## src/rtl/mmio_block_cipher_accel_pkg.sv

```systemverilog
`default_nettype none
// ============================================================================
// Module      : mmio_block_cipher_accel_pkg
// Description : Shared word map, CTRL/STATUS bit positions and engine states
//               for the MMIO block-cipher accelerator.
// Revision    : 1.0 - initial release
// ============================================================================
package mmio_block_cipher_accel_pkg;

    localparam int c_CTRL_IDX   = 0;
    localparam int c_STATUS_IDX = 1;
    localparam int c_COUNT_IDX  = 2;
    localparam int c_RSVD_IDX   = 3;
    localparam int c_KEY_BASE   = 4;

    localparam int c_CTRL_GO_BIT     = 0;
    localparam int c_CTRL_CLR_BIT    = 1;
    localparam int c_CTRL_IRQ_EN_BIT = 2;

    localparam int c_STATUS_BUSY_BIT   = 1;
    localparam int c_STATUS_IRQ_EN_BIT = 2;
    localparam int c_STATUS_DONE_BIT   = 31;

    typedef enum logic [1:0] {
        ST_IDLE = 2'd0,
        ST_RUN  = 2'd1,
        ST_DONE = 2'd2
    } cipher_state_t;

    function automatic int pt_base(input int nw);
        return c_KEY_BASE + nw;
    endfunction

    function automatic int ct_base(input int nw);
        return c_KEY_BASE + 2 * nw;
    endfunction

endpackage
`default_nettype wire

```

## src/rtl/mmio_block_cipher_accel_if.sv

```systemverilog
`default_nettype none
// ============================================================================
// Module      : mmio_block_cipher_accel_if
// Description : Data-bus slave port of the accelerator (address, strobes,
//               write data and combinational read data).
// Revision    : 1.0 - initial release
// ============================================================================
interface mmio_block_cipher_accel_if;
    logic [31:0] addr;
    logic        wr_en;
    logic        accel_select;
    logic [31:0] data_in;
    logic [31:0] data_out;

    modport master (
        output addr,
        output wr_en,
        output accel_select,
        output data_in,
        input  data_out
    );

    modport slave (
        input  addr,
        input  wr_en,
        input  accel_select,
        input  data_in,
        output data_out
    );
endinterface
`default_nettype wire

```

## src/rtl/mmio_block_cipher_accel_cipher_lane_chain.sv

```systemverilog
`default_nettype none
// ============================================================================
// Module      : cipher_lane_chain (+ cipher_mul8)
// Description : LANES-wide combinational byte chain: ct[l] = lo8(k*p) ^ ct[l-1],
//               fed by a registered carry byte from the previous cycle.
// Revision    : 1.0 - initial release
// ============================================================================
module cipher_mul8 (
    input  wire logic [7:0] i_a,
    input  wire logic [7:0] i_b,
    output logic      [7:0] o_p
);
    // 8-bit context keeps only the low byte of the product
    assign o_p = i_a * i_b;
endmodule

module cipher_lane_chain
    import mmio_block_cipher_accel_pkg::*;
#(
    parameter int LANES = 1
) (
    input  wire logic [8*LANES-1:0] i_key,
    input  wire logic [8*LANES-1:0] i_pt,
    input  wire logic [7:0]         i_carry,
    output logic      [8*LANES-1:0] o_ct,
    output logic      [7:0]         o_carry
);
    logic [7:0] w_prod  [LANES];
    logic [7:0] w_chain [LANES+1];

    assign w_chain[0] = i_carry;

    for (genvar l = 0; l < LANES; l++) begin : g_lane
        cipher_mul8 u_mul (
            .i_a (i_key[8*l +: 8]),
            .i_b (i_pt[8*l +: 8]),
            .o_p (w_prod[l])
        );
        assign w_chain[l+1]   = w_prod[l] ^ w_chain[l];
        assign o_ct[8*l +: 8] = w_chain[l+1];
    end

    assign o_carry = w_chain[LANES];
endmodule
`default_nettype wire

```

## src/rtl/mmio_block_cipher_accel.sv

```systemverilog
`default_nettype none
// ============================================================================
// Module      : mmio_block_cipher_accel
// Description : Memory-mapped chained byte-multiply cipher engine with
//               KEY/PT/CT register blocks. Optional irq via ACCEL_IRQ_EN.
// Revision    : 1.0 - initial release
// ============================================================================
module mmio_block_cipher_accel
    import mmio_block_cipher_accel_pkg::*;
#(
    parameter int NW    = 4,
    parameter int LANES = 1,
    parameter int IDX_W = 5
) (
    input  wire logic                   clk,
    input  wire logic                   rst,
    mmio_block_cipher_accel_if.slave    bus,
    output logic [15:0]                 ctr
`ifdef ACCEL_IRQ_EN
    ,
    output logic                        irq
`endif
);
    localparam int c_NB     = 4 * NW;
    localparam int c_PTR_W  = $clog2(c_NB);
    localparam int c_BIT_W  = c_PTR_W + 3;
    localparam int c_KEY_LO = c_KEY_BASE;
    localparam int c_PT_LO  = pt_base(NW);
    localparam int c_CT_LO  = ct_base(NW);

    localparam logic [c_PTR_W-1:0] c_LAST_PTR  = c_PTR_W'(c_NB - LANES);
    localparam logic [c_PTR_W-1:0] c_PTR_STEP  = c_PTR_W'(LANES);

    cipher_state_t r_state;
    cipher_state_t w_state_nxt;

    logic [32*NW-1:0]   r_key;
    logic [32*NW-1:0]   r_pt;
    logic [32*NW-1:0]   r_ct;
    logic [c_PTR_W-1:0] r_ptr;
    logic [15:0]        r_cnt;
    logic [7:0]         r_carry;

    logic [31:0]        w_idx;
    logic               w_wr;
    logic               w_wr_ok;
    logic               w_ctrl_wr;
    logic               w_go;
    logic               w_clr;
    logic               w_last;
    logic               w_busy;
    logic               w_done;
    logic [c_BIT_W-1:0] w_bit_base;
    logic [8*LANES-1:0] w_lane_ct;
    logic [7:0]         w_lane_carry;
    logic [31:0]        w_status;
    logic [31:0]        w_rdata;
    logic               w_unused;

    assign w_idx     = 32'(bus.addr[IDX_W+1:2]);
    assign w_wr      = bus.wr_en & bus.accel_select;
    // Register writes (including CTRL) are locked out while the engine runs
    assign w_wr_ok   = w_wr & (r_state != ST_RUN);
    assign w_ctrl_wr = w_wr_ok & (w_idx == c_CTRL_IDX);
    assign w_go      = w_ctrl_wr & bus.data_in[c_CTRL_GO_BIT];
    assign w_clr     = w_ctrl_wr & bus.data_in[c_CTRL_CLR_BIT] & ~bus.data_in[c_CTRL_GO_BIT];
    assign w_last    = (r_state == ST_RUN) && (r_ptr == c_LAST_PTR);
    assign w_bit_base = {r_ptr, 3'b000};
    assign w_unused  = ^{bus.addr[31:IDX_W+2], bus.addr[1:0]};

    cipher_lane_chain #(
        .LANES (LANES)
    ) u_chain (
        .i_key   (r_key[w_bit_base +: 8*LANES]),
        .i_pt    (r_pt[w_bit_base +: 8*LANES]),
        .i_carry (r_carry),
        .o_ct    (w_lane_ct),
        .o_carry (w_lane_carry)
    );

    always_ff @(posedge clk or posedge rst) begin
        if (rst) begin
            r_state <= ST_IDLE;
        end else begin
            r_state <= w_state_nxt;
        end
    end

    always_comb begin
        w_state_nxt = r_state;
        case (r_state)
            ST_IDLE: begin
                if (w_go) begin
                    w_state_nxt = ST_RUN;
                end
            end
            ST_RUN: begin
                if (w_last) begin
                    w_state_nxt = ST_DONE;
                end
            end
            ST_DONE: begin
                if (w_go) begin
                    w_state_nxt = ST_RUN;
                end else if (w_clr) begin
                    w_state_nxt = ST_IDLE;
                end
            end
            default: w_state_nxt = ST_IDLE;
        endcase
    end

    always_comb begin
        w_busy = 1'b0;
        w_done = 1'b0;
        case (r_state)
            ST_RUN:  w_busy = 1'b1;
            ST_DONE: w_done = 1'b1;
            default: ;
        endcase
    end

    always_ff @(posedge clk or posedge rst) begin
        if (rst) begin
            r_key   <= '0;
            r_pt    <= '0;
            r_ct    <= '0;
            r_ptr   <= '0;
            r_cnt   <= '0;
            r_carry <= '0;
        end else begin
            if (w_wr_ok) begin
                for (int j = 0; j < NW; j++) begin
                    if (w_idx == c_KEY_LO + j) begin
                        r_key[32*j +: 32] <= bus.data_in;
                    end
                    if (w_idx == c_PT_LO + j) begin
                        r_pt[32*j +: 32] <= bus.data_in;
                    end
                end
            end
            if (w_go) begin
                r_ptr   <= '0;
                r_cnt   <= '0;
                r_carry <= '0;
            end else if (w_clr) begin
                r_ct    <= '0;
                r_ptr   <= '0;
                r_cnt   <= '0;
                r_carry <= '0;
            end else if (r_state == ST_RUN) begin
                r_ct[w_bit_base +: 8*LANES] <= w_lane_ct;
                r_carry <= w_lane_carry;
                r_cnt   <= r_cnt + 16'd1;
                if (!w_last) begin
                    r_ptr <= r_ptr + c_PTR_STEP;
                end
            end
        end
    end

`ifdef ACCEL_IRQ_EN
    logic r_irq_en;
    logic r_irq;
    logic w_status_rd;

    assign w_status_rd = bus.accel_select & ~bus.wr_en & (w_idx == c_STATUS_IDX);

    always_ff @(posedge clk or posedge rst) begin
        if (rst) begin
            r_irq_en <= 1'b0;
            r_irq    <= 1'b0;
        end else begin
            if (w_ctrl_wr) begin
                r_irq_en <= bus.data_in[c_CTRL_IRQ_EN_BIT];
            end
            if (w_last && r_irq_en) begin
                r_irq <= 1'b1;
            end else if (w_status_rd || w_go || w_clr) begin
                r_irq <= 1'b0;
            end
        end
    end

    assign irq = r_irq;
`endif

    always_comb begin
        w_status                      = '0;
        w_status[c_STATUS_DONE_BIT]   = w_done;
        w_status[c_STATUS_BUSY_BIT]   = w_busy;
`ifdef ACCEL_IRQ_EN
        w_status[c_STATUS_IRQ_EN_BIT] = r_irq_en;
`endif
    end

    always_comb begin
        w_rdata = '0;
        if (w_idx == c_STATUS_IDX) begin
            w_rdata = w_status;
        end else if (w_idx == c_COUNT_IDX) begin
            w_rdata = {16'h0000, r_cnt};
        end
        for (int j = 0; j < NW; j++) begin
            if (w_idx == c_KEY_LO + j) begin
                w_rdata = r_key[32*j +: 32];
            end
            if (w_idx == c_PT_LO + j) begin
                w_rdata = r_pt[32*j +: 32];
            end
            if (w_idx == c_CT_LO + j) begin
                w_rdata = r_ct[32*j +: 32];
            end
        end
    end

    assign bus.data_out = w_rdata;
    assign ctr          = r_cnt;

endmodule
`default_nettype wire
```

## src/flat_wrapper.sv

```systemverilog
// flat-port wrapper written by rule: the top's interface ports become plain ports
module mmio_block_cipher_accel_flat import mmio_block_cipher_accel_pkg::*;
#(
    parameter int NW    = 4,
    parameter int LANES = 1,
    parameter int IDX_W = 5
)
  (clk, rst, ctr, bus_addr, bus_wr_en, bus_accel_select, bus_data_in, bus_data_out);
  mmio_block_cipher_accel_if bus_i ();
  input  wire logic clk;
  input  wire logic rst;
  output logic [15:0] ctr;
  input wire logic [$bits(bus_i.addr)-1:0] bus_addr;
  input wire logic [$bits(bus_i.wr_en)-1:0] bus_wr_en;
  input wire logic [$bits(bus_i.accel_select)-1:0] bus_accel_select;
  input wire logic [$bits(bus_i.data_in)-1:0] bus_data_in;
  output wire logic [$bits(bus_i.data_out)-1:0] bus_data_out;
  assign bus_i.addr = bus_addr;
  assign bus_i.wr_en = bus_wr_en;
  assign bus_i.accel_select = bus_accel_select;
  assign bus_i.data_in = bus_data_in;
  assign bus_data_out = bus_i.data_out;
  mmio_block_cipher_accel #(.NW(NW), .LANES(LANES), .IDX_W(IDX_W)) u_core (.clk(clk), .rst(rst), .bus(bus_i), .ctr(ctr));
endmodule
```

## config.mk

```make
export PLATFORM = ihp-sg13g2
export DESIGN_NAME = mmio_block_cipher_accel_flat
export DESIGN_NICKNAME = d
export VERILOG_FILES = /design/src/rtl/mmio_block_cipher_accel_pkg.sv /design/src/rtl/mmio_block_cipher_accel_if.sv /design/src/rtl/mmio_block_cipher_accel_cipher_lane_chain.sv /design/src/rtl/mmio_block_cipher_accel.sv /design/src/flat_wrapper.sv
export SDC_FILE = /design/constraint.sdc
export NUM_CORES = 1
export LEC_CHECK = 0
export ABC_AREA = 1
export BUFFER_PORTS_ARGS = -buffer_cell sg13g2_buf_2
export CAP_MARGIN = 20
export CORE_ASPECT_RATIO = 1.25
export CORE_MARGIN = 20
export CORE_UTILIZATION = 67
export CTS_BUF_LIST = sg13g2_buf_4 sg13g2_buf_8
export DETAILED_ROUTE_END_ITERATION = 12
export PLACE_DENSITY = 0.95
export SYNTH_ARGS = -nofsm -noshare
export SYNTH_HDL_FRONTEND = slang
export SYNTH_SLANG_ARGS = --single-unit
```

## constraint.sdc

```tcl
create_clock -name clk -period 16 [get_ports clk]
set_clock_uncertainty 0.1 [all_clocks]
set_input_delay 0.8 -clock clk [delete_from_list [all_inputs] [get_ports clk]]
set_output_delay 0.8 -clock clk [all_outputs]
set_load 0.03 [all_outputs]
```

---- Word level (Yosys, flattened, before mapping) ----
Index checks and enable logic that the tools add are counted.
word-level totals
  output and inout bits ................... 48
  memories ................................ 0
  bits in read-only memories .............. 0
  bits in registers ....................... 414
  latch bits .............................. 0
  bits in writable memories ............... 0
  word-level logic and storage cells ...... 102
  bits of input ports ..................... 68
cells by class
  $add $sub $neg .......................... 3
  equality and inequality tests ........... 22
  $lt $le $gt $ge ......................... 0
  multiply operators ...................... 1
  reductions and logical operators ........ 16
  div/mod/pow operators ................... 0
  muxes and demuxes ....................... 34
  bitwise logic cells ..................... 9
  shifts and indexed selects .............. 4
operator list
  kind                     count
  $mux 32                  13
  $mux 128                 2
  $shiftx 128x8->8         2
  $bwmux 128               1
  $shift 8x9->128 const A  1
  $shiftx 8x9->128         1
  $mux 16                  4
  $eq 5x4->1 const B       8
  $logic_not 32->1         1
  $mux 8                   3
  $eq 5x3->1 const B       4
  $reduce_and 2->1         10
  $add 16x1->16 const B    1
  $mux 4                   4
  $neg 7->9                1
  $mul 8x8->8              1
  $mux 2                   4
  $xor 8x8->8              1
  $and 1x1->1              6
  $ne 2x1->1 const B       3
  $ne 3x1->1 const B       2
  $pmux 2 s3               1
  $eq 5x1->1 const B       1
  $eq 5x2->1 const B       1
  other kinds (11)         13

---- Longest topological paths before layout ----
Gate-level depths: netlist (run 1).
  word-level depth ........................ 15
  depth in mapped cells ................... 34
  depth with buffers taken out ............ 28

---- By module ----
A second synthesis (run 1) with hierarchy kept.
unflattened totals
  cell total of the unflattened synthesis .. 2860
  area, all modules ....................... 40889.2 sq um
modules (own cells, without submodules)
  module                   instances  cells an instance  seq. area each (sq um)  area an instance (sq um)
  mmio_block_cipher_accel  1          2658               20281.4                 39031.3
  cipher_mul8              1          186                0.0                     1683.8
  cipher_lane_chain        1          16                 0.0                     174.2

---- Least setup slack after synthesis (run 1) ----
Ideal clock, no wire load.
  path type ............................... input-to-output
  start point ............................. in bus_addr[3]
  end point ............................... out bus_data_out[12]
  buffers on the path ..................... 4
  arrival ................................. 1.855 ns
  setup slack ............................. 13.245 ns
  stages on the path ...................... 8
  required time ........................... 15.100 ns
  cell sequence ........................... buf_1 nand2_1 nor2_1 buf_1 buf_1 buf_1 a22oi_1 nand4_1
on the way
  cells in the longest elaborated chain, start to end .. 15
  elaborated cells on any way between the ends .. 28
  those cells by class .................... 14 x eq/ne; 14 x mux
ends and longest elaborated chain
  element          RTL line                        source
  start, declared  flat_wrapper.sv:13              input wire logic [$bits(bus_i.addr)-1:0] bus_addr;
  $eq 5x2->1       mmio_block_cipher_accel.sv:201  end else if (w_idx == c_COUNT_IDX) begin
  $mux 16          mmio_block_cipher_accel.sv:201
  $mux 32          mmio_block_cipher_accel.sv:199  if (w_idx == c_STATUS_IDX) begin
  $mux 32          mmio_block_cipher_accel.sv:205  if (w_idx == c_KEY_LO + j) begin
  $mux 32          mmio_block_cipher_accel.sv:208  if (w_idx == c_PT_LO + j) begin
  $mux 32          mmio_block_cipher_accel.sv:211  if (w_idx == c_CT_LO + j) begin
  $mux 32          mmio_block_cipher_accel.sv:205
  $mux 32          mmio_block_cipher_accel.sv:208
  $mux 32          mmio_block_cipher_accel.sv:211
  $mux 32          mmio_block_cipher_accel.sv:205
  $mux 32          mmio_block_cipher_accel.sv:208
  $mux 32          mmio_block_cipher_accel.sv:211
  $mux 32          mmio_block_cipher_accel.sv:205
  $mux 32          mmio_block_cipher_accel.sv:208
  $mux 32 *        mmio_block_cipher_accel.sv:211
  end, declared    flat_wrapper.sv:17              output wire logic [$bits(bus_i.data_out)-1:0] bus_data_out;
Every way passes the cells marked *; elsewhere a longest branch is shown, timed or not.

---- Final worst setup path (run 1) ----
  start point ............................. reg u_core.r_ptr[0]
  end point ............................... reg u_core.r_ct[78]
on the way
  cells in the longest elaborated chain, start to end .. 7
  elaborated cells on any way between the ends .. 10
  those cells by class .................... 1 x add/sub; 1 x mul; 4 x shift; 3 x mux; 1 x bitwise
ends and longest elaborated chain
  element                                     RTL line                                                      source
  start, declared                             mmio_block_cipher_accel.sv:40                                 logic [c_PTR_W-1:0] r_ptr;
  start signal, assigned                      mmio_block_cipher_accel.sv:156                                r_ptr <= r_ptr + c_PTR_STEP;
  $shiftx 128x8->8, on equally long branches  mmio_block_cipher_accel.sv:74, mmio_block_cipher_accel.sv:75
  $mul 8x8->8                                 mmio_block_cipher_accel_cipher_lane_chain.sv:14               assign o_p = i_a * i_b;
  $xor 8x8->8                                 mmio_block_cipher_accel_cipher_lane_chain.sv:39               assign w_chain[l+1] = w_prod[l] ^ w_chain[l];
  $shiftx 8x9->128                            mmio_block_cipher_accel.sv:152                                r_ct[w_bit_base +: 8*LANES] <= w_lane_ct;
  $bwmux 128 *                                mmio_block_cipher_accel.sv:152
  $mux 128 *                                  mmio_block_cipher_accel.sv:151                                end else if (r_state == ST_RUN) begin
  $mux 128 *                                  mmio_block_cipher_accel.sv:146                                end else if (w_clr) begin
  end signal, assigned by index               mmio_block_cipher_accel.sv:152
  end, declared                               mmio_block_cipher_accel.sv:39                                 logic [32*NW-1:0] r_ct;
Every way passes the cells marked *; elsewhere a longest branch is shown, timed or not. The select of a mux whose other input is x is not followed.
A chain may end at the register's enable or synchronous reset.

==> flow_summary.toml, run 1 <==
[worst_setup_path]
critical_path_depth = 28
worstSetupPathType = "reg -> reg"
rrSetupSlack_ns = 11.74
worstReg2RegStart = "u_core.r_ptr[0]$_DFFE_PP0P_"
end_kind = "flop"
critPathLaunchType = "flop"
cp_slowest_cell = "buf_1"
critical_path_buf_inv_count = 8
worstRegToRegCells = 28
cp.required_ns = 16.09
path_max_fanout = 8
rr_endpoint = "u_core.r_ct[78]$_DFFE_PP0P_"
critical-path-top-delay-family = "simple AND/OR/NAND/NOR gates"
worstPathArrival_ns = 4.35
critPathMostFrequentCell = "nand3_1"
max_stage_delay_ns = 0.24

[sta]
finalCritPeriodShare = 0.266
finalHoldViolCount = 0
whs_ns = 0.196
worst_pin_slew_ns = 0.746
rsz0062_at_grt = "false"
finalSetupViolations = 0
setup_tns_ns = 0
drv_fanout = 0
fin_crit_ns = 4.26
slew_headroom = 0.702
fmax_mhz = 235
slew_violations = 0

[cts]
cts_resized = 0
clk_latency_ns = 0.32
cts.sinks = 414
cts.path.max_buffers = 3
cts_htree_levels = 3
postCtsHoldBufs = 0
clk_pin_slew_ns = 0.04
cts-root-buf = "buf_8"
numCtsBuffers = 61
post-cts-setup-buffers = 0
cts_tree = "done"

[logic_synthesis]
yosys.area.top_type = "dfrbpq_1"
syn-num-nets = 2756
ys_ff_latch = 414
synth_flop_cell = "dfrbpq_1"
yosysWarnings = 1
synthDistinctLibCells = 33
syn-cell-area_mm2 = 0.0402
synth_cells = 2688
syn_area_per_cell_um2 = 14.9
synthTopCellsByCount = "nand2_1, dfrbpq_1, o21ai_1"
synth_top_area_share = 0.505
synth.area.top_cells = "dfrbpq_1, nand2_1, o21ai_1, a22oi_1, nand3_1"
synth_seq_area_share = 0.505
synth.most_common_cell = "nand2_1"

[worst_hold_path]
holdPathStages = 2
min-delay-path-class = "reg -> reg"
min-delay-start = "u_core.r_pt[45]$_DFFE_PP0P_"
whs_endpoint = "u_core.r_pt[45]$_DFFE_PP0P_"

[power_and_ir_drop]
switching_share = 0.290
clockPowerShare = 0.195
switching_power_uw = 830
intPower_mw = 2.03
seq_power_share = 0.565
power_density_mw_per_mm2 = 67.4
ir_drop_mv = 2.10
leakage_nw = 1290
p_comb_frac = 0.241

[place]
dp_hpwl_mm = 87.0
place_congestion = 0.652
io_buffers = 88

[drt]
wl_per_cell_um = 38.3
avgViaCountPerCell = 7.84
first_iter_violations = 2771
via_count = 23000
routed_wl_mm = 112
ant_nets = 0
drc = 0
first_pass_iters = 5

[final_layout]
layout-drive-gt1-share = 0.0761
fin_nets = 2996
synthToLayoutAreaGrowth_pct = 5.62
antenna_cells = 0
nFillCells = 2479

[die]
dieArea_mm2 = 0.0813
ios = 116
die-width_um = 259
fp.dieH_um = 314
core_mm2 = 0.0586
taps = 0
initial_utilization = 0.685
num_rows = 71

[grt]
grt_overflow = 0
grt_pass1_vias = 21200
grt_pass1_wl_mm = 163
antenna_found_initial = 0
grt_max_degree = 9
grt_usage = 0.178

[outcome]
status = "finished clean"

[job]
drv_cap = 0
per-layer routing:
layer   vias up  routed length, µm  global-route usage
Metal5        -               2920             0.00810
Metal1     9877                  -                   -
Metal3     2468              44000               0.253
Metal4      278              21400              0.0678
Metal2    10400              43900               0.401
registers in the layout, summed over array words and instances, names as in the netlist:
register        flops
u_core.ctr         16
u_core.r_ct       128
u_core.r_key      128
u_core.r_ptr        4
u_core.r_carry      8
u_core.r_pt       128
u_core.r_state      2
power groups by stage:
stage          Sequential [mW]  Clock, mW  Combinational (mW)
4_1_cts                   1.61      0.544               0.662
6_report                  1.62      0.557               0.689
5_1_grt                   1.62      0.580               0.734
2_1_floorplan             1.62          0               0.584
3_5_place_dp              1.62          0               0.655
3_3_place_gp              1.62          0               0.625
how the worst max path moves through the flow:
| stage | startpoint | slack, ns | endpoint |
|---|---|---|---|
| 4_1_cts | u_core.r_ptr[0]$_DFFE_PP0P_ | 11.91 | u_core.r_ct[15]$_DFFE_PP0P_ |
| 3_5_place_dp | u_core.r_ptr[0]$_DFFE_PP0P_ | 11.98 | u_core.r_ct[15]$_DFFE_PP0P_ |
| 2_1_floorplan | rst | 7.93 | u_core.ctr[0]$_DFFE_PP0P_ |
| 6_report | u_core.r_ptr[0]$_DFFE_PP0P_ | 11.74 | u_core.r_ct[78]$_DFFE_PP0P_ |
| 5_1_grt | u_core.r_ptr[0]$_DFFE_PP0P_ | 11.48 | u_core.r_ct[78]$_DFFE_PP0P_ |
| 3_3_place_gp | u_core.r_ptr[0]$_DFFE_PP0P_ | 12.09 | u_core.r_ct[55]$_DFFE_PP0P_ |
cell type report:
| type | count | area (µm²) | share of cell area |
|---|---|---|---|
| Inverter | 183 | 1040 | 0.0244 |
| Clock inverter | 1 | 7.26 | 0.000171 |
| Multi-Input combinational cell | 1907 | 16800 | 0.396 |
| Timing Repair Buffer | 361 | 2780 | 0.0655 |
| Clock buffer | 65 | 1530 | 0.0361 |
| Sequential cell | 414 | 20300 | 0.478 |
layout by cell type (no fill, tap or decap), drive strengths merged:
cell,n
a221oi,38
nand4,37
a21oi,79
and4,4
nand3b,8
a22oi,162
nor3,23
xor2,9
nand3,173
xnor2,27
a21o,4
nor2,146
buf,426
and2,10
nand2,722
dfrbpq,414
nand2b,9
inv,184
nor2b,84
nor4,6
o21ai,366
worst min-delay path: stages, from the launching register on:
cell and delay [ns]:
dfrbpq_1 0.18, nand2_1 0.04, o21ai_1 0.04
through the flow:
stage	utilization	setup slack, ns	std cells	instance area, µm²	power [mW]
3_3_place_gp	0.697	12.09	2865	40900	2.24
2_1_floorplan	-	7.93	2688	40200	2.20
6_report	0.724	11.74	2931	42400	2.86
3_5_place_dp	0.697	11.98	2865	40900	2.28
4_1_cts	0.724	11.91	2931	42400	2.82
5_1_grt	0.724	11.48	2931	42400	2.93
cells by family after synthesis:
kind of cell,after synthesis,synth area share
simple gates,1222,0.245
compound gates,649,0.160
flops,414,0.505
buf+inv,367,0.0772
xor+xnor,36,0.0130
(Power assumes the default switching activity.)
==> run 2, diff against run 1 <==
Settings changed: CORE_UTILIZATION 67 to 62, PLACE_DENSITY 0.95 to 0.92.
Clock period 16 ns to 4.1 ns, I/O delays scaled along.
==> run 2 against run 1 <==
Compared with the run above:
- register-to-register slack worse by 11 ns
- final cell count hardly changed
- maximum frequency is 11% higher
- via count is 0.80% lower
- setup slack worse by 11 ns
- non-clock buffer count is 1 higher
- worst hold slack worse by 0.091 ns
- cell area hardly changed
==> flow_summary.toml, run 2 (synthesis gave the netlist of run 1 again) <==
[worst_setup_path]
path_max_fanout = 8
critPathLaunchType = "flop"
rr_endpoint = "u_core.r_ct[116]$_DFFE_PP0P_"
worstPathArrival_ns = 3.91
cp.required_ns = 4.18
path_cells = "inv_8 -> buf_1 -> nor2_2 -> buf_1 -> nand2_2 -> nand3_1 -> nand3_1 -> nand2_1 -> nand2_1 -> o21ai_1 -> xnor2_1 -> nor2b_2 -> inv_2 -> nand3_1 -> nand2_2 -> nand2_2 -> nor2b_1 -> xnor2_1 -> xor2_1 -> nor2_2 -> inv_4 -> buf_1 -> o21ai_1"
crit_start = "u_core.r_ptr[1]$_DFFE_PP0P_"
max_stage_delay_ns = 0.34
worstReg2RegStart = "u_core.r_ptr[1]$_DFFE_PP0P_"
worstSetupPathType = "reg -> reg"
end_kind = "flop"
rrSetupSlack_ns = 0.27
cp_slowest_cell = "dfrbpq_1"
worstRegToRegCells = 23

[final_layout]
fin_nets = 2997
finish.instance_area_mm2 = 0.0424
nFillCells = 2958
layout_common_cells = "nand2_1, dfrbpq_1, o21ai_1"
layout-drive-gt1-share = 0.0774
reg.largest.list = "u_core.r_ct x128, u_core.r_key x128, u_core.r_pt x128"
synthToLayoutAreaGrowth_pct = 5.66
seq_area_mm2 = 0.0203
layout.cells.most_common = "nand2_1"
multi_input_comb_area_mm2 = 0.0168
antenna_cells = 0

[die]
initial_utilization = 0.632
ios = 116
taps = 0
num_rows = 74
fp.dieH_um = 325
dieArea_mm2 = 0.0869
core_mm2 = 0.0635
die-width_um = 268

[grt]
grt_max_degree = 9
grt_overflow = 0
antenna_found_initial = 0
grt_pass1_vias = 20900
grt_usage = 0.164
grt_pass1_wl_mm = 163

[sta]
drv_fanout = 0
setup_tns_ns = 0
fmax_mhz = 261
whs_ns = 0.105
layout_setup_ws_ns = 0.271
finalSetupViolations = 0
slew_headroom = 0.709
worst_pin_slew_ns = 0.729
slew_violations = 0
fin_crit_ns = 3.83
finalHoldViolCount = 0
finalCritPeriodShare = 0.934
rsz0062_at_grt = "false"

[drt]
via_count = 22800
ant_nets = 0
first_iter_violations = 2672
avgViaCountPerCell = 7.78
drc = 0
routed_wl_mm = 112
wl_per_cell_um = 38.2
first_pass_iters = 5

[cts]
postCtsHoldBufs = 0
cts_resized = 0
cts.sinks = 414
cts-root-buf = "buf_8"
clk_latency_ns = 0.32
clk_pin_slew_ns = 0.04
numCtsBuffers = 61
cts.path.max_buffers = 3
cts_tree = "done"
post-cts-setup-buffers = 0
cts_htree_levels = 3

[power_and_ir_drop]
ir_drop_mv = 8.41
leakage_nw = 1580
power_density_mw_per_mm2 = 263
total_power_mw = 11.2

[outcome]
status = "finished clean"

[job]
drv_cap = 0

[place]
io_buffers = 88
place_ws_ns = 0.443
place_congestion = 0.626
placed_area_mm2 = 0.0409
dp_hpwl_mm = 87.9

[worst_hold_path]
whs_endpoint = "u_core.r_pt[37]$_DFFE_PP0P_"
min-delay-start = "bus_data_in[5]"
holdPathStages = 3
min-delay-path-class = "in -> reg"
-- run 2: cell types whose count changed in the layout (fill, tap and decap cells not counted) --
cell	change
inv_2	+1
buf_1	-2
inv_1	-1
buf_2	+3
-- run 2: worst max-delay path: cells and delay by family (launching register included) --
| family | cells | cell delay, ns |
|---|---|---|
| and+or+nand+nor | 12 | 1.59 |
| buffers and inverters | 6 | 0.78 |
| AOI/OAI and AO/OA | 2 | 0.29 |
| DFF | 1 | 0.34 |
| xor gates and xnor gates | 3 | 0.58 |
-- run 2: area by class of cell --
| cell class | count | share of cell area |
|---|---|---|
| flip-flops and latches | 414 | 0.478 |
| inverters | 183 | 0.0245 |
| clock inverters | 1 | 0.000171 |
| clock buffers | 65 | 0.0361 |
| repair buffers | 362 | 0.0658 |
| multi-input cells | 1907 | 0.396 |
-- run 2: worst max-delay path by stage --
stage                                              end  depth (start not counted)
after detailed placement   u_core.r_ct[45]$_DFFE_PP0P_                         22
after global placement     u_core.r_ct[45]$_DFFE_PP0P_                         20
after floorplan              u_core.ctr[0]$_DFFE_PP0P_                          1
after CTS                  u_core.r_ct[45]$_DFFE_PP0P_                         22
after global routing       u_core.r_ct[29]$_DFFE_PP0P_                         22
final                     u_core.r_ct[116]$_DFFE_PP0P_                         23
-- run 2: report_power, final --
| part | total (mW) | switching, mW | internal [mW] |
|---|---|---|---|
| Clock | 2.18 | 1.01 | 1.17 |
| Sequential | 6.31 | 0.348 | 5.96 |
| Combinational | 2.69 | 1.87 | 0.813 |
-- run 2: per-layer routing --
| layer | share of wire | wire length (µm) | global-route usage |
|---|---|---|---|
| Metal2 | 0.40 | 44700 | 0.383 |
| Metal3 | 0.40 | 44500 | 0.235 |
| Metal4 | 0.18 | 20300 | 0.0510 |
| Metal5 | 0.021 | 2400 | 0.00709 |
-- run 2: per-stage QoR --
step | cells | utilization
floorplan | 2688 | -
global placement | 2866 | 0.644
detailed placement | 2866 | 0.644
CTS | 2932 | 0.668
global route | 2932 | 0.668
finish | 2932 | 0.668
==> run 3, diff against run 2 <==
Settings changed: CORE_UTILIZATION 62 to 48, PLACE_DENSITY 0.92 to 0.76, TNS_END_PERCENT set to 100.
==> run 3 against run 2 <==
Compared with the run above:
- setup slack got worse by 0.014 ns
- critical endpoint is now u_core.r_ct[85]$_DFFE_PP0P_
- count of clock-buffer cells in the layout stayed put
- critical path type unchanged
- cell area is 0.17% higher
- largest power group unchanged
- critical path depth is the same
- highest routed layer unchanged
- maximum frequency fell by 0.35%
- sequential cell count unchanged
- wire length rose by 2.3%
==> flow_summary.toml, run 3 (synthesis gave the netlist of run 1 again) <==
[worst_setup_path]
cp.required_ns = 4.20
path_max_fanout = 8
rr_endpoint = "u_core.r_ct[85]$_DFFE_PP0P_"
worstSetupPathType = "reg -> reg"
path_cells = "nor2_1 -> buf_2 -> buf_1 -> a21oi_1 -> nand3_1 -> nand3_1 -> nand2_1 -> nand2_2 -> nand2_2 -> nand3_1 -> nand2_2 -> nand2_1 -> nand2_2 -> nand3_1 -> nand3_1 -> nand3_1 -> nand3_1 -> nor2b_1 -> xnor2_1 -> xor2_1 -> buf_2 -> nand3_1 -> nand2_1"
cp_slowest_cell = "nor2_1"
max_stage_delay_ns = 0.42
worstPathArrival_ns = 3.94
critical_path_buf_inv_count = 3
worstReg2RegStart = "u_core.r_ptr[1]$_DFFE_PP0P_"
critical-path-top-delay-family = "simple AND/OR/NAND/NOR gates"
worstRegToRegCells = 23
end_kind = "flop"
rrSetupSlack_ns = 0.26
critPathLaunchType = "flop"
critPathMostFrequentCell = "nand3_1"

[final_layout]
multi_input_comb_area_mm2 = 0.0168
utilization = 0.518
reg.largest.list = "u_core.r_ct x128, u_core.r_key x128, u_core.r_pt x128"
seq_area_mm2 = 0.0203
fin_nets = 3006
antenna_cells = 0
synthToLayoutAreaGrowth_pct = 5.84
nFillCells = 4715
layout.cells.most_common = "nand2_1"
layout_common_cells = "nand2_1, dfrbpq_1, o21ai_1"
layout-drive-gt1-share = 0.0785

[die]
ios = 116
initial_utilization = 0.490
taps = 0
fp.dieH_um = 363
core_mm2 = 0.0820
dieArea_mm2 = 0.109
die-width_um = 299
num_rows = 84

[place]
place_ws_ns = 0.401
place_congestion = 0.605
io_buffers = 88
dp_hpwl_mm = 91.0

[power_and_ir_drop]
ir_drop_mv = 7.98
leakage_nw = 2670
power_density_mw_per_mm2 = 264

[worst_hold_path]
whs_endpoint = "u_core.r_pt[17]$_DFFE_PP0P_"
holdPathStages = 3
min-delay-start = "bus_data_in[17]"
min-delay-path-class = "in -> reg"

[grt]
grt_max_degree = 9
grt_usage = 0.135
antenna_found_initial = 0
grt_overflow = 0
grt_pass1_wl_mm = 165
grt_pass1_vias = 20600

[drt]
via_count = 22000
wl_per_cell_um = 38.9
wl_metal3_mm = 51.0
wl_metal2_mm = 46.8
routed_wl_mm = 114
first_iter_violations = 2557
drc = 0
avgViaCountPerCell = 7.47
first_pass_iters = 5
dr_wl_metal4_mm = 15.0
ant_nets = 0

[sta]
fin_crit_ns = 3.84
rsz0062_at_grt = "false"
slew_headroom = 0.645
finalCritPeriodShare = 0.937
fmax_mhz = 260
finalHoldViolCount = 0
finalSetupViolations = 0
drv_fanout = 0
worst_pin_slew_ns = 0.891
layout_setup_ws_ns = 0.257
setup_tns_ns = 0
slew_violations = 0

[job]
drv_cap = 0

[cts]
cts_tree = "done"
post-cts-setup-buffers = 0
cts_htree_levels = 3
cts.sinks = 414
numCtsBuffers = 61
clk_pin_slew_ns = 0.04
cts-root-buf = "buf_8"
cts.path.max_buffers = 3
cts_resized = 0
clk_latency_ns = 0.33
postCtsHoldBufs = 0

[outcome]
status = "finished clean"
==> run 3: per-layer routing <==
metal | part of all wire | track usage | vias up
Metal2 | 0.41 | 0.308 | 10200
Metal4 | 0.13 | 0.0231 | 133
Metal3 | 0.45 | 0.218 | 1716
Metal1 | - | - | 9894
Metal5 | 0.015 | 0.00319 | -
==> run 3: per-stage QoR <==
step	hold slack, ns	std cells	area (µm²)	power [mW]
CTS	0.0296	2941	42500	11.1
floorplan	0.166	2688	40200	8.52
global placement	0.178	2875	41000	8.90
detailed placement	0.181	2875	41000	8.97
finish	0.0761	2941	42500	11.2
global route	0.0294	2941	42500	11.6
==> run 3: power breakdown <==
part           total (mW)  internal, mW  switching, mW
logic                2.70         0.817           1.89
registers            6.31          5.96          0.350
clock network        2.19          1.17           1.02
==> run 3: worst register-to-register path: stages, from the launching register on <==
cell and delay (ns):
dfrbpq_1 0.30, nor2_1 0.42, buf_2 0.26, buf_1 0.20, a21oi_1 0.13, nand3_1 0.08, nand3_1 0.08, nand2_1 0.16
nand2_2 0.12, nand2_2 0.06, nand3_1 0.14, nand2_2 0.07, nand2_1 0.07, nand2_2 0.05, nand3_1 0.15, nand3_1 0.10
nand3_1 0.11, nand3_1 0.09, nor2b_1 0.13, xnor2_1 0.15, xor2_1 0.38, buf_2 0.25, nand3_1 0.10, nand2_1 0.06
==> run 3: how the worst max path moves through the flow <==
stage	start	endpoint	slack, ns	cells after the start
final	u_core.r_ptr[1]$_DFFE_PP0P_	u_core.r_ct[85]$_DFFE_PP0P_	0.26	23
after global routing	u_core.r_ptr[1]$_DFFE_PP0P_	u_core.r_ct[13]$_DFFE_PP0P_	0.04	23
after CTS	u_core.r_ptr[1]$_DFFE_PP0P_	u_core.r_ct[85]$_DFFE_PP0P_	0.38	23
after detailed placement	u_core.r_ptr[1]$_DFFE_PP0P_	u_core.r_ct[117]$_DFFE_PP0P_	0.40	23
after global placement	u_core.r_ptr[1]$_DFFE_PP0P_	u_core.r_ct[53]$_DFFE_PP0P_	0.44	23
after floorplan	rst	u_core.ctr[0]$_DFFE_PP0P_	0.08	1
==> run 3: final cells by class <==
class / instances / area share
Sequential cell: 414 / 0.477
Inverter: 183 / 0.0244
Timing Repair Buffer: 371 / 0.0674
Multi-Input combinational cell: 1907 / 0.395
Clock buffer: 65 / 0.0361
Clock inverter: 1 / 0.000171
